[config.mk]
export PLATFORM = asap7
export DESIGN_NAME = id_stage_flat
export DESIGN_NICKNAME = d
export VERILOG_FILES = /design/src/rtl/id_if.sv /design/src/rtl/id_stage.sv /design/src/flat_wrapper.sv
export SDC_FILE = /design/constraint.sdc
export NUM_CORES = 2
export LEC_CHECK = 0
export BUFFER_PORTS_ARGS = -buffer_cell BUFx4_ASAP7_75t_R
export CAP_MARGIN = 20
export CORE_ASPECT_RATIO = 1.5
export CORE_MARGIN = 1
export CORE_UTILIZATION = 45
export CORNER = TC
export DETAILED_ROUTE_END_ITERATION = 6
export GPL_TIMING_DRIVEN = 0
export PLACE_DENSITY = 0.7
export SLEW_MARGIN = 5
export SYNTH_ARGS = -nofsm -noshare
export SYNTH_HDL_FRONTEND = slang
export SYNTH_SLANG_ARGS = --single-unit
[constraint.sdc]
# times in ps, capacitances in fF
create_clock -name clk -period 930 [get_ports clk]
set_input_delay 46.5 -clock clk [delete_from_list [all_inputs] [get_ports clk]]
set_output_delay 46.5 -clock clk [all_outputs]
set_load 2 [all_outputs]
[src/rtl/id_if.sv]
// Decode-stage bus: IF_ID/write-back/EX_MEM inputs and the fetch-control/ID_EX outputs.
// master drives the stage inputs; slave is the id_stage side.
interface id_if;
  logic [63:0]  IF_ID;
  logic         irq;
  logic         wb_RegWrite;
  logic [4:0]   wb_dst;
  logic [31:0]  wb_data;
  logic         EX_MEM_RegWrite;
  logic         EX_MEM_MemRead;
  logic [4:0]   EX_MEM_dst;
  logic [31:0]  EX_MEM_data;
  logic [31:0]  branch_target;
  logic [31:0]  jump_target;
  logic [31:0]  jr_target;
  logic [2:0]   select_PC_next;
  logic [1:0]   status;
  logic         PC_IF_ID_Write;
  logic [165:0] ID_EX;

  modport master (
    output IF_ID, irq, wb_RegWrite, wb_dst, wb_data,
           EX_MEM_RegWrite, EX_MEM_MemRead, EX_MEM_dst, EX_MEM_data,
    input  branch_target, jump_target, jr_target, select_PC_next,
           status, PC_IF_ID_Write, ID_EX
  );

  modport slave (
    input  IF_ID, irq, wb_RegWrite, wb_dst, wb_data,
           EX_MEM_RegWrite, EX_MEM_MemRead, EX_MEM_dst, EX_MEM_data,
    output branch_target, jump_target, jr_target, select_PC_next,
           status, PC_IF_ID_Write, ID_EX
  );
endinterface

[src/rtl/id_stage.sv]
// Instruction decode: register file, branch/jump resolution, hazard stall, irq/exception status.
// Latency: fetch-control outputs combinational; ID_EX registered, 1 cycle. Backpressure: none downstream;
// stalls IF via PC_IF_ID_Write=0 and injects a bubble. ID_BRANCH_FWD_EN enables EX_MEM branch forwarding.
module id_stage #(
  parameter logic [4:0] XREG = 5'd26
) (
  input logic clk,
  input logic rst_n,
  id_if.slave bus
);
  typedef struct packed {
    logic reg_write, mem_read, mem_write, mem_to_reg, alu_src, link;
  } ctrl_t;

  typedef struct packed {
    logic [31:0] pc_plus4, rs_data, rt_data, imm;
    logic [4:0]  rs, rt, dst, shamt;
    logic [5:0]  op, funct;
    ctrl_t       ctrl;
  } id_ex_t;

  logic [31:0] instr, pc_plus4;
  logic [5:0]  op, funct;
  logic [4:0]  rs, rt, rd, shamt;
  logic [15:0] imm16;

  assign pc_plus4 = bus.IF_ID[63:32];
  assign instr    = bus.IF_ID[31:0];
  assign op       = instr[31:26];
  assign rs       = instr[25:21];
  assign rt       = instr[20:16];
  assign rd       = instr[15:11];
  assign shamt    = instr[10:6];
  assign funct    = instr[5:0];
  assign imm16    = instr[15:0];

  logic is_r_alu, is_shift, is_jr, is_jalr, is_i_arith, is_i_logic, is_lui;
  logic is_lw, is_sw, is_beq, is_bne, is_j, is_jal;

  always_comb begin
    {is_r_alu, is_shift, is_jr, is_jalr, is_i_arith, is_i_logic, is_lui} = '0;
    {is_lw, is_sw, is_beq, is_bne, is_j, is_jal} = '0;
    case (op)
      6'h00: begin
        case (funct)
          6'h20, 6'h21, 6'h22, 6'h23, 6'h24, 6'h25,
          6'h26, 6'h27, 6'h2A, 6'h2B: is_r_alu = 1'b1;
          6'h00, 6'h02, 6'h03:        is_shift = 1'b1;
          6'h08:                      is_jr    = 1'b1;
          6'h09:                      is_jalr  = 1'b1;
          default: ;
        endcase
      end
      6'h08, 6'h09, 6'h0A, 6'h0B: is_i_arith = 1'b1;
      6'h0C, 6'h0D, 6'h0E:        is_i_logic = 1'b1;
      6'h0F:                      is_lui     = 1'b1;
      6'h23:                      is_lw      = 1'b1;
      6'h2B:                      is_sw      = 1'b1;
      6'h04:                      is_beq     = 1'b1;
      6'h05:                      is_bne     = 1'b1;
      6'h02:                      is_j       = 1'b1;
      6'h03:                      is_jal     = 1'b1;
      default: ;
    endcase
  end

  logic defined, nonzero, valid, uses_rs, uses_rt, is_branch;
  assign defined   = is_r_alu | is_shift | is_jr | is_jalr | is_i_arith | is_i_logic | is_lui |
                     is_lw | is_sw | is_beq | is_bne | is_j | is_jal;
  assign nonzero   = |instr;
  assign valid     = defined & nonzero;
  assign uses_rs   = valid & (is_r_alu | is_jr | is_jalr | is_i_arith | is_i_logic |
                              is_lw | is_sw | is_beq | is_bne);
  assign uses_rt   = valid & (is_r_alu | is_shift | is_sw | is_beq | is_bne);
  assign is_branch = is_beq | is_bne | is_jr | is_jalr;

  logic [31:0] rf [32];

  always_ff @(posedge clk or negedge rst_n) begin
    if (!rst_n) begin
      for (int i = 0; i < 32; i++) rf[i] <= '0;
    end else if (bus.wb_RegWrite && bus.wb_dst != 5'd0) begin
      rf[bus.wb_dst] <= bus.wb_data;
    end
  end

  // Write-through so a value retiring this cycle is visible to the reader in ID.
  logic [31:0] rs_val, rt_val;
  assign rs_val = (rs == 5'd0) ? 32'd0 :
                  (bus.wb_RegWrite && bus.wb_dst == rs) ? bus.wb_data : rf[rs];
  assign rt_val = (rt == 5'd0) ? 32'd0 :
                  (bus.wb_RegWrite && bus.wb_dst == rt) ? bus.wb_data : rf[rt];

  id_ex_t id_ex_q, id_ex_d;

  logic idex_hit_rs, idex_hit_rt, load_use, ex_hit_rs, ex_hit_rt, ex_stall, stall;
  assign idex_hit_rs = uses_rs && id_ex_q.dst != 5'd0 && id_ex_q.dst == rs;
  assign idex_hit_rt = uses_rt && id_ex_q.dst != 5'd0 && id_ex_q.dst == rt;
  assign load_use    = id_ex_q.ctrl.mem_read && (idex_hit_rs || idex_hit_rt);
  assign ex_hit_rs   = uses_rs && bus.EX_MEM_RegWrite && bus.EX_MEM_dst != 5'd0 &&
                       bus.EX_MEM_dst == rs;
  assign ex_hit_rt   = uses_rt && bus.EX_MEM_RegWrite && bus.EX_MEM_dst != 5'd0 &&
                       bus.EX_MEM_dst == rt;

  logic [31:0] op_a, op_b;
`ifdef ID_BRANCH_FWD_EN
  assign ex_stall = is_branch && (ex_hit_rs || ex_hit_rt) && bus.EX_MEM_MemRead;
  assign op_a     = (ex_hit_rs && !bus.EX_MEM_MemRead) ? bus.EX_MEM_data : rs_val;
  assign op_b     = (ex_hit_rt && !bus.EX_MEM_MemRead) ? bus.EX_MEM_data : rt_val;
`else
  logic unused_fwd;
  assign unused_fwd = &{1'b0, bus.EX_MEM_MemRead, bus.EX_MEM_data};
  assign ex_stall   = is_branch && (ex_hit_rs || ex_hit_rt);
  assign op_a       = rs_val;
  assign op_b       = rt_val;
`endif

  assign stall = load_use || ex_stall ||
                 (is_branch && id_ex_q.ctrl.reg_write && (idex_hit_rs || idex_hit_rt));

  logic irq_take, exc, take, z;
  assign irq_take = bus.irq && !pc_plus4[31] && nonzero && !stall;
  assign exc      = !defined && nonzero;
  assign take     = valid && !stall && !irq_take;
  assign z        = (is_beq && op_a == op_b) || (is_bne && op_a != op_b);

  logic [31:0] br_sum;
  assign br_sum = pc_plus4 + {{14{imm16[15]}}, imm16, 2'b00};

  assign bus.branch_target  = {pc_plus4[31], br_sum[30:0]};
  assign bus.jump_target    = {pc_plus4[31:28], instr[25:0], 2'b00};
  assign bus.jr_target      = op_a;
  assign bus.select_PC_next = take ? {z, is_j | is_jal, is_jr | is_jalr} : 3'b000;
  assign bus.status         = {irq_take, exc && !irq_take};
  assign bus.PC_IF_ID_Write = !stall;

  always_comb begin
    id_ex_d = '0;
    if (irq_take || exc) begin
      // Interrupt returns to this instruction; exception returns past it.
      id_ex_d.pc_plus4       = irq_take ? pc_plus4 - 32'd4 : pc_plus4;
      id_ex_d.dst            = XREG;
      id_ex_d.ctrl.reg_write = 1'b1;
      id_ex_d.ctrl.link      = 1'b1;
    end else if (take) begin
      id_ex_d.pc_plus4 = pc_plus4;
      id_ex_d.rs_data  = rs_val;
      id_ex_d.rt_data  = rt_val;
      id_ex_d.imm      = is_i_logic ? {16'h0, imm16} :
                         is_lui     ? {imm16, 16'h0} : {{16{imm16[15]}}, imm16};
      id_ex_d.rs       = rs;
      id_ex_d.rt       = rt;
      id_ex_d.dst      = is_jal ? 5'd31 : (op == 6'h00) ? rd : rt;
      id_ex_d.shamt    = shamt;
      id_ex_d.op       = op;
      id_ex_d.funct    = funct;
      id_ex_d.ctrl.reg_write  = is_r_alu | is_shift | is_jalr | is_i_arith | is_i_logic |
                                is_lui | is_lw | is_jal;
      id_ex_d.ctrl.mem_read   = is_lw;
      id_ex_d.ctrl.mem_write  = is_sw;
      id_ex_d.ctrl.mem_to_reg = is_lw;
      id_ex_d.ctrl.alu_src    = is_i_arith | is_i_logic | is_lui | is_lw | is_sw;
      id_ex_d.ctrl.link       = is_jal | is_jalr;
    end
  end

  always_ff @(posedge clk or negedge rst_n) begin
    if (!rst_n) id_ex_q <= '0;
    else        id_ex_q <= id_ex_d;
  end

  assign bus.ID_EX = id_ex_q;
endmodule

[src/flat_wrapper.sv]
// flat-port wrapper written by rule: the top's interface ports become plain ports
module id_stage_flat 
#(
  parameter logic [4:0] XREG = 5'd26
)
  (clk, rst_n, bus_IF_ID, bus_irq, bus_wb_RegWrite, bus_wb_dst, bus_wb_data, bus_EX_MEM_RegWrite, bus_EX_MEM_MemRead, bus_EX_MEM_dst, bus_EX_MEM_data, bus_branch_target, bus_jump_target, bus_jr_target, bus_select_PC_next, bus_status, bus_PC_IF_ID_Write, bus_ID_EX);
  id_if bus_i ();
  input logic clk;
  input logic rst_n;
  input wire logic [$bits(bus_i.IF_ID)-1:0] bus_IF_ID;
  input wire logic [$bits(bus_i.irq)-1:0] bus_irq;
  input wire logic [$bits(bus_i.wb_RegWrite)-1:0] bus_wb_RegWrite;
  input wire logic [$bits(bus_i.wb_dst)-1:0] bus_wb_dst;
  input wire logic [$bits(bus_i.wb_data)-1:0] bus_wb_data;
  input wire logic [$bits(bus_i.EX_MEM_RegWrite)-1:0] bus_EX_MEM_RegWrite;
  input wire logic [$bits(bus_i.EX_MEM_MemRead)-1:0] bus_EX_MEM_MemRead;
  input wire logic [$bits(bus_i.EX_MEM_dst)-1:0] bus_EX_MEM_dst;
  input wire logic [$bits(bus_i.EX_MEM_data)-1:0] bus_EX_MEM_data;
  output wire logic [$bits(bus_i.branch_target)-1:0] bus_branch_target;
  output wire logic [$bits(bus_i.jump_target)-1:0] bus_jump_target;
  output wire logic [$bits(bus_i.jr_target)-1:0] bus_jr_target;
  output wire logic [$bits(bus_i.select_PC_next)-1:0] bus_select_PC_next;
  output wire logic [$bits(bus_i.status)-1:0] bus_status;
  output wire logic [$bits(bus_i.PC_IF_ID_Write)-1:0] bus_PC_IF_ID_Write;
  output wire logic [$bits(bus_i.ID_EX)-1:0] bus_ID_EX;
  assign bus_i.IF_ID = bus_IF_ID;
  assign bus_i.irq = bus_irq;
  assign bus_i.wb_RegWrite = bus_wb_RegWrite;
  assign bus_i.wb_dst = bus_wb_dst;
  assign bus_i.wb_data = bus_wb_data;
  assign bus_i.EX_MEM_RegWrite = bus_EX_MEM_RegWrite;
  assign bus_i.EX_MEM_MemRead = bus_EX_MEM_MemRead;
  assign bus_i.EX_MEM_dst = bus_EX_MEM_dst;
  assign bus_i.EX_MEM_data = bus_EX_MEM_data;
  assign bus_branch_target = bus_i.branch_target;
  assign bus_jump_target = bus_i.jump_target;
  assign bus_jr_target = bus_i.jr_target;
  assign bus_select_PC_next = bus_i.select_PC_next;
  assign bus_status = bus_i.status;
  assign bus_PC_IF_ID_Write = bus_i.PC_IF_ID_Write;
  assign bus_ID_EX = bus_i.ID_EX;
  id_stage #(.XREG(XREG)) u_core (.clk(clk), .rst_n(rst_n), .bus(bus_i));
endmodule
==> impl_summary.txt <==
----------------------------------------------------
[Power]
  Proportion of total power due to net switching ... 36.6%
  Portion of total power attributed to combinational logic ... about a third
  Max rail drop VDD ... 2.21 mV
  Total power per unit cell area ... 4180 nW/µm²
  Switching power total ... between 1.5 and 2 mW
  Sequential cell fraction of total power ... between 40% and 50%
  Clock power share ... ~25%
  Leakage power ... approximately 830 nW
  Int Pwr ... around 3.2 mW

[Setup path]
  Class of the most critical setup path ... in -> out
  Critical path's largest stage delay ... between 70 and 80 ps
  R2r setup slk ... 485 ps
  Number of cells on the worst reg-to-reg path ... 10
  Cell occurring most often along the worst timing path ... BUFx2_ASAP7_75t_R
  Crit start category ... primary input
  Buf+Inv Stages, Crit Path ... 6
  Cell with the biggest individual delay on the critical path ... BUFx2_ASAP7_75t_R
  Worst r2r dst ... u_core.bus.ID_EX[165]
  Worst EP arrival ... between 700 and 800 ps
  Total stage count of the critical path ... 16
  CP Data Required Time ... between 800 and 900 ps
  Worst Path Max Fanout ... 10
  Reg-to-Reg Start ... u_core.bus.ID_EX[27]
  Crit end category ... output port
  Cells along the critical path ... BUFx2 -> BUFx2 -> BUFx2 -> BUFx2 -> BUFx2 -> OA211x2 -> OR3x1 -> AND3x1 -> OR3x1 -> OA22x2 -> AND3x1 -> OR5x1 -> OR4x1 -> OA31x2 -> OA211x2 -> BUFx4
  Family of cells with the greatest summed delay on the critical path ... buffers and inverters

[Global route]
  Total global routing overflow ... 0
  First-pass GRT wire length ... about 75 mm
  Pin count of the biggest net entering global routing ... approximately 120
  Via count of the first global-routing pass ... around 85000
  Total routing usage reported by global routing ... 26.5%

[Run status]
  Failing checks ... max-slew violations
  Run status ... complete, but fails checks

[Placement]
  Placed Cells ... ~10000
  Port Buffer Count ... approximately 350
  Routability congestion estimate from global placement ... around 0.9
  DP Wirelength ... 44.9 mm
  Area after detailed placement ... about 1200 µm²
  Worst slack, placed ... ~170 ps

[Routing]
  DR WL M4 ... ~12 mm
  Total via count in the routed design ... around 110k
  Residual antenna-violating net count after detailed routing ... 0
  Detailed-route vias per instance ... between 10 and 15
  Remaining routing DRC violations ... 0
  Wl on M2 ... approximately 12 mm
  DRT iter0 DRCs ... between 4000 and 5000
  Total length of routed M3 wires ... between 20 and 25 mm
  Routed len/inst ... around 5.7 µm
  Count of TritonRoute iterations in the first routing pass ... 7
  WL final ... approximately 60 mm

[Final layout]
  Layout cell share with drive strength beyond 1 ... 29.0%
  Fin util ... between 50 and 60%
  Most common cell after layout, fill and taps aside ... AO21x1_ASAP7_75t_R
  Count of nets after finishing ... about 10000
  Layout area overhead ... 14.2%
  Top library cells by usage in the layout, fill and taps aside ... 1243 x AO21x1_ASAP7_75t_R, 1156 x DFFASRHQNx1_ASAP7_75t_R, 1156 x TIEHIx1_ASAP7_75t_R, 1041 x BUFx2_ASAP7_75t_R, 1017 x NOR2x1_ASAP7_75t_R
  Non-Filler Cell Area, Final ... 1220 µm²
  Post-route non-filler standard cell count ... roughly 11000
  Antenna cell count ... 0

[STA]
  Time the final worst path needs with I/O delays and setup ... roughly 800 ps
  Least-Margin Pin Slew ... around 370 ps
  Unrepaired setup endpoints after global routing ... no
  Final number of max-transition violations ... 47
  Total setup violations reported at the end of the flow ... 0
  Hold violation count in the final report ... 0
  Worst slew margin relative to its limit ... -16.8%
  Final-layout setup total negative slack ... 0 ps
  Share of the clock period used by the worst path ... ~86%
  Setup skew after layout ... 14.1 ps
  Smallest setup slack after layout ... between 100 and 150 ps
  Max frequency ... 1250 MHz

[Synth]
  Sequential share of the synthesized area ... 41.0%
  Post-synthesis cell type with the largest combined area ... DFFASRHQNx1_ASAP7_75t_R
  Average size of a mapped cell ... roughly 0.13 µm²
  Post-synth top flop ... DFFASRHQNx1_ASAP7_75t_R
  Share of flip-flops with an asynchronous set or reset after synthesis ... 100%
  Area fraction of the dominant cell type after synthesis ... between 40% and 50%
  Synthesized cell area ... approximately 1100 µm²
  Number of unique standard cell types used by synthesis ... 46
  Synth Register Bits ... roughly 1200
  Count of synthesis-stage warnings from yosys ... 1
  Gate count after technology mapping ... slightly above 8000
  Top cells by area in the synthesized netlist ... DFFASRHQNx1_ASAP7_75t_R 41%, AO21x1_ASAP7_75t_R 10%, OA211x2_ASAP7_75t_R 9.4%, NOR2x1_ASAP7_75t_R 8.3%, NAND2x1_ASAP7_75t_R 7.8%

[Clock network]
  Number of buffers added by the clock tree synthesis step ... 57
  CTS clk-pin slew, worst paths ... 21 ps
  Cell at the root of the clock tree ... BUFx16f_ASAP7_75t_R
  H-tree Lvls ... 2
  Number of buffers between clock root and the deepest sink ... 3
  CTS tree ... built
  Clock sink count ... about 1200
  Clock network latency to the later pin of the worst-skew pair ... ~110 ps

[Die]
  Number of rows created at floorplan ... 220
  Core Footprint ... 2360 µm²
  Die X-Extent ... about 42 µm
  Die span in y ... ~62 µm
  I/O pins ... between 400 and 500
  Effective utilization at floorplan ... a little under half
  Floorplan die area ... 2580 µm²

[Flow run]
  Number of maximum-capacitance constraint violations ... 0

[Min path]
  Endpoint with the worst hold slack ... u_core.bus.ID_EX[52]
  Hold path start ... bus_IF_ID[14]
  Hold Crit Class ... in -> reg
  Hold path cells ... 4

----------------------------------------------------
[power by group through the flow]
stage          combinational [mW]  clock, mW  sequential (mW)
2_1_floorplan                1.26          0             2.02
3_3_place_gp                 1.62          0             2.14
3_5_place_dp                 1.65          0             2.10
4_1_cts                      1.67       1.23             2.08
5_1_grt                      1.75       1.27             2.10
6_report                     1.75       1.26             2.10
[per-layer routing]
metal	global-route usage, %	share of wire (%)
M6	2.39	2.5
M5	24.5	16
M3	46.8	40
M2	40.9	20
M4	17.0	19
M7	4.83	2.4
[logic make-up (layout without fill, tap and decap cells)]
logic type	count (synthesis)	in the layout	share of synthesized area (%)
other cells	2	1159	0.00818
fa+ha+maj	10	10	0.136
compound gates	2509	2509	24.4
simple gates	2886	2886	23.9
buf+inv	1635	2279	9.04
xor+xnor	101	101	1.52
flops	1156	1156	41.0
[registers in the layout, summed over array words and instances (netlist names)]
signal,count
u_core.bus.ID_EX,164
u_core.rf,992
[cells in the mapped netlist, types with 73 or more instances]
library cell / count
INVx1_ASAP7_75t_R: 779
OR3x1_ASAP7_75t_R: 373
NOR2x1_ASAP7_75t_R: 1017
NAND2x1_ASAP7_75t_R: 954
DFFASRHQNx1_ASAP7_75t_R: 1156
OA21x2_ASAP7_75t_R: 169
BUFx2_ASAP7_75t_R: 851
OA211x2_ASAP7_75t_R: 865
AO221x1_ASAP7_75t_R: 73
AND2x2_ASAP7_75t_R: 179
AO21x1_ASAP7_75t_R: 1243
AND3x1_ASAP7_75t_R: 180
[worst min-delay path, cell delays in order]
cell and delay [ps]:
BUFx2_ASAP7_75t_R 15, BUFx4_ASAP7_75t_R 32, BUFx2_ASAP7_75t_R 25, AND3x1_ASAP7_75t_R 16
[per-stage QoR]
stage | power, mW | hold slack, ps
floorplan | 3.28 | 25.3
global placement | 3.76 | 72.9
detailed placement | 3.75 | 50.3
CTS | 4.97 | 0.155
global route | 5.12 | 7.40
finish | 5.10 | 11.3
[layout make-up]
| type | instances | area (µm²) |
|---|---|---|
| buffer | 856 | 62.6 |
| clock buffer | 80 | 27.9 |
| clock inverter | 25 | 3.54 |
| fill | 12300 | 1140 |
| inverter | 779 | 34.1 |
| multi-input combinational | 5506 | 534 |
| sequential | 1156 | 438 |
| tap | 551 | 16.1 |
| tie | 1159 | 50.7 |
| timing repair buffer | 539 | 53.6 |
[how the worst max path moves through the flow]
| stage | start | to | slack, ps |
|---|---|---|---|
| finish | bus_IF_ID[21] | bus_select_PC_next[2] | 133 |
| global route | bus_IF_ID[21] | bus_select_PC_next[2] | 156 |
| CTS | bus_IF_ID[21] | bus_select_PC_next[2] | 173 |
| detailed placement | bus_IF_ID[21] | bus_select_PC_next[2] | 173 |
| global placement | rst_n | u_core.rf[486] | -480 |
| floorplan | bus_IF_ID[21] | bus_select_PC_next[2] | 370 |
[what timing repair did]
action / 4_1_cts / 5_1_grt
gates resized for setup: 0 / 0
setup endpoints to repair: 0 / 0
setup buffers: 0 / 0
hold buffers: 179 / 0
hold endpoints to repair: 606 / 0
Note: power is estimated with default switching activity, not from simulation.
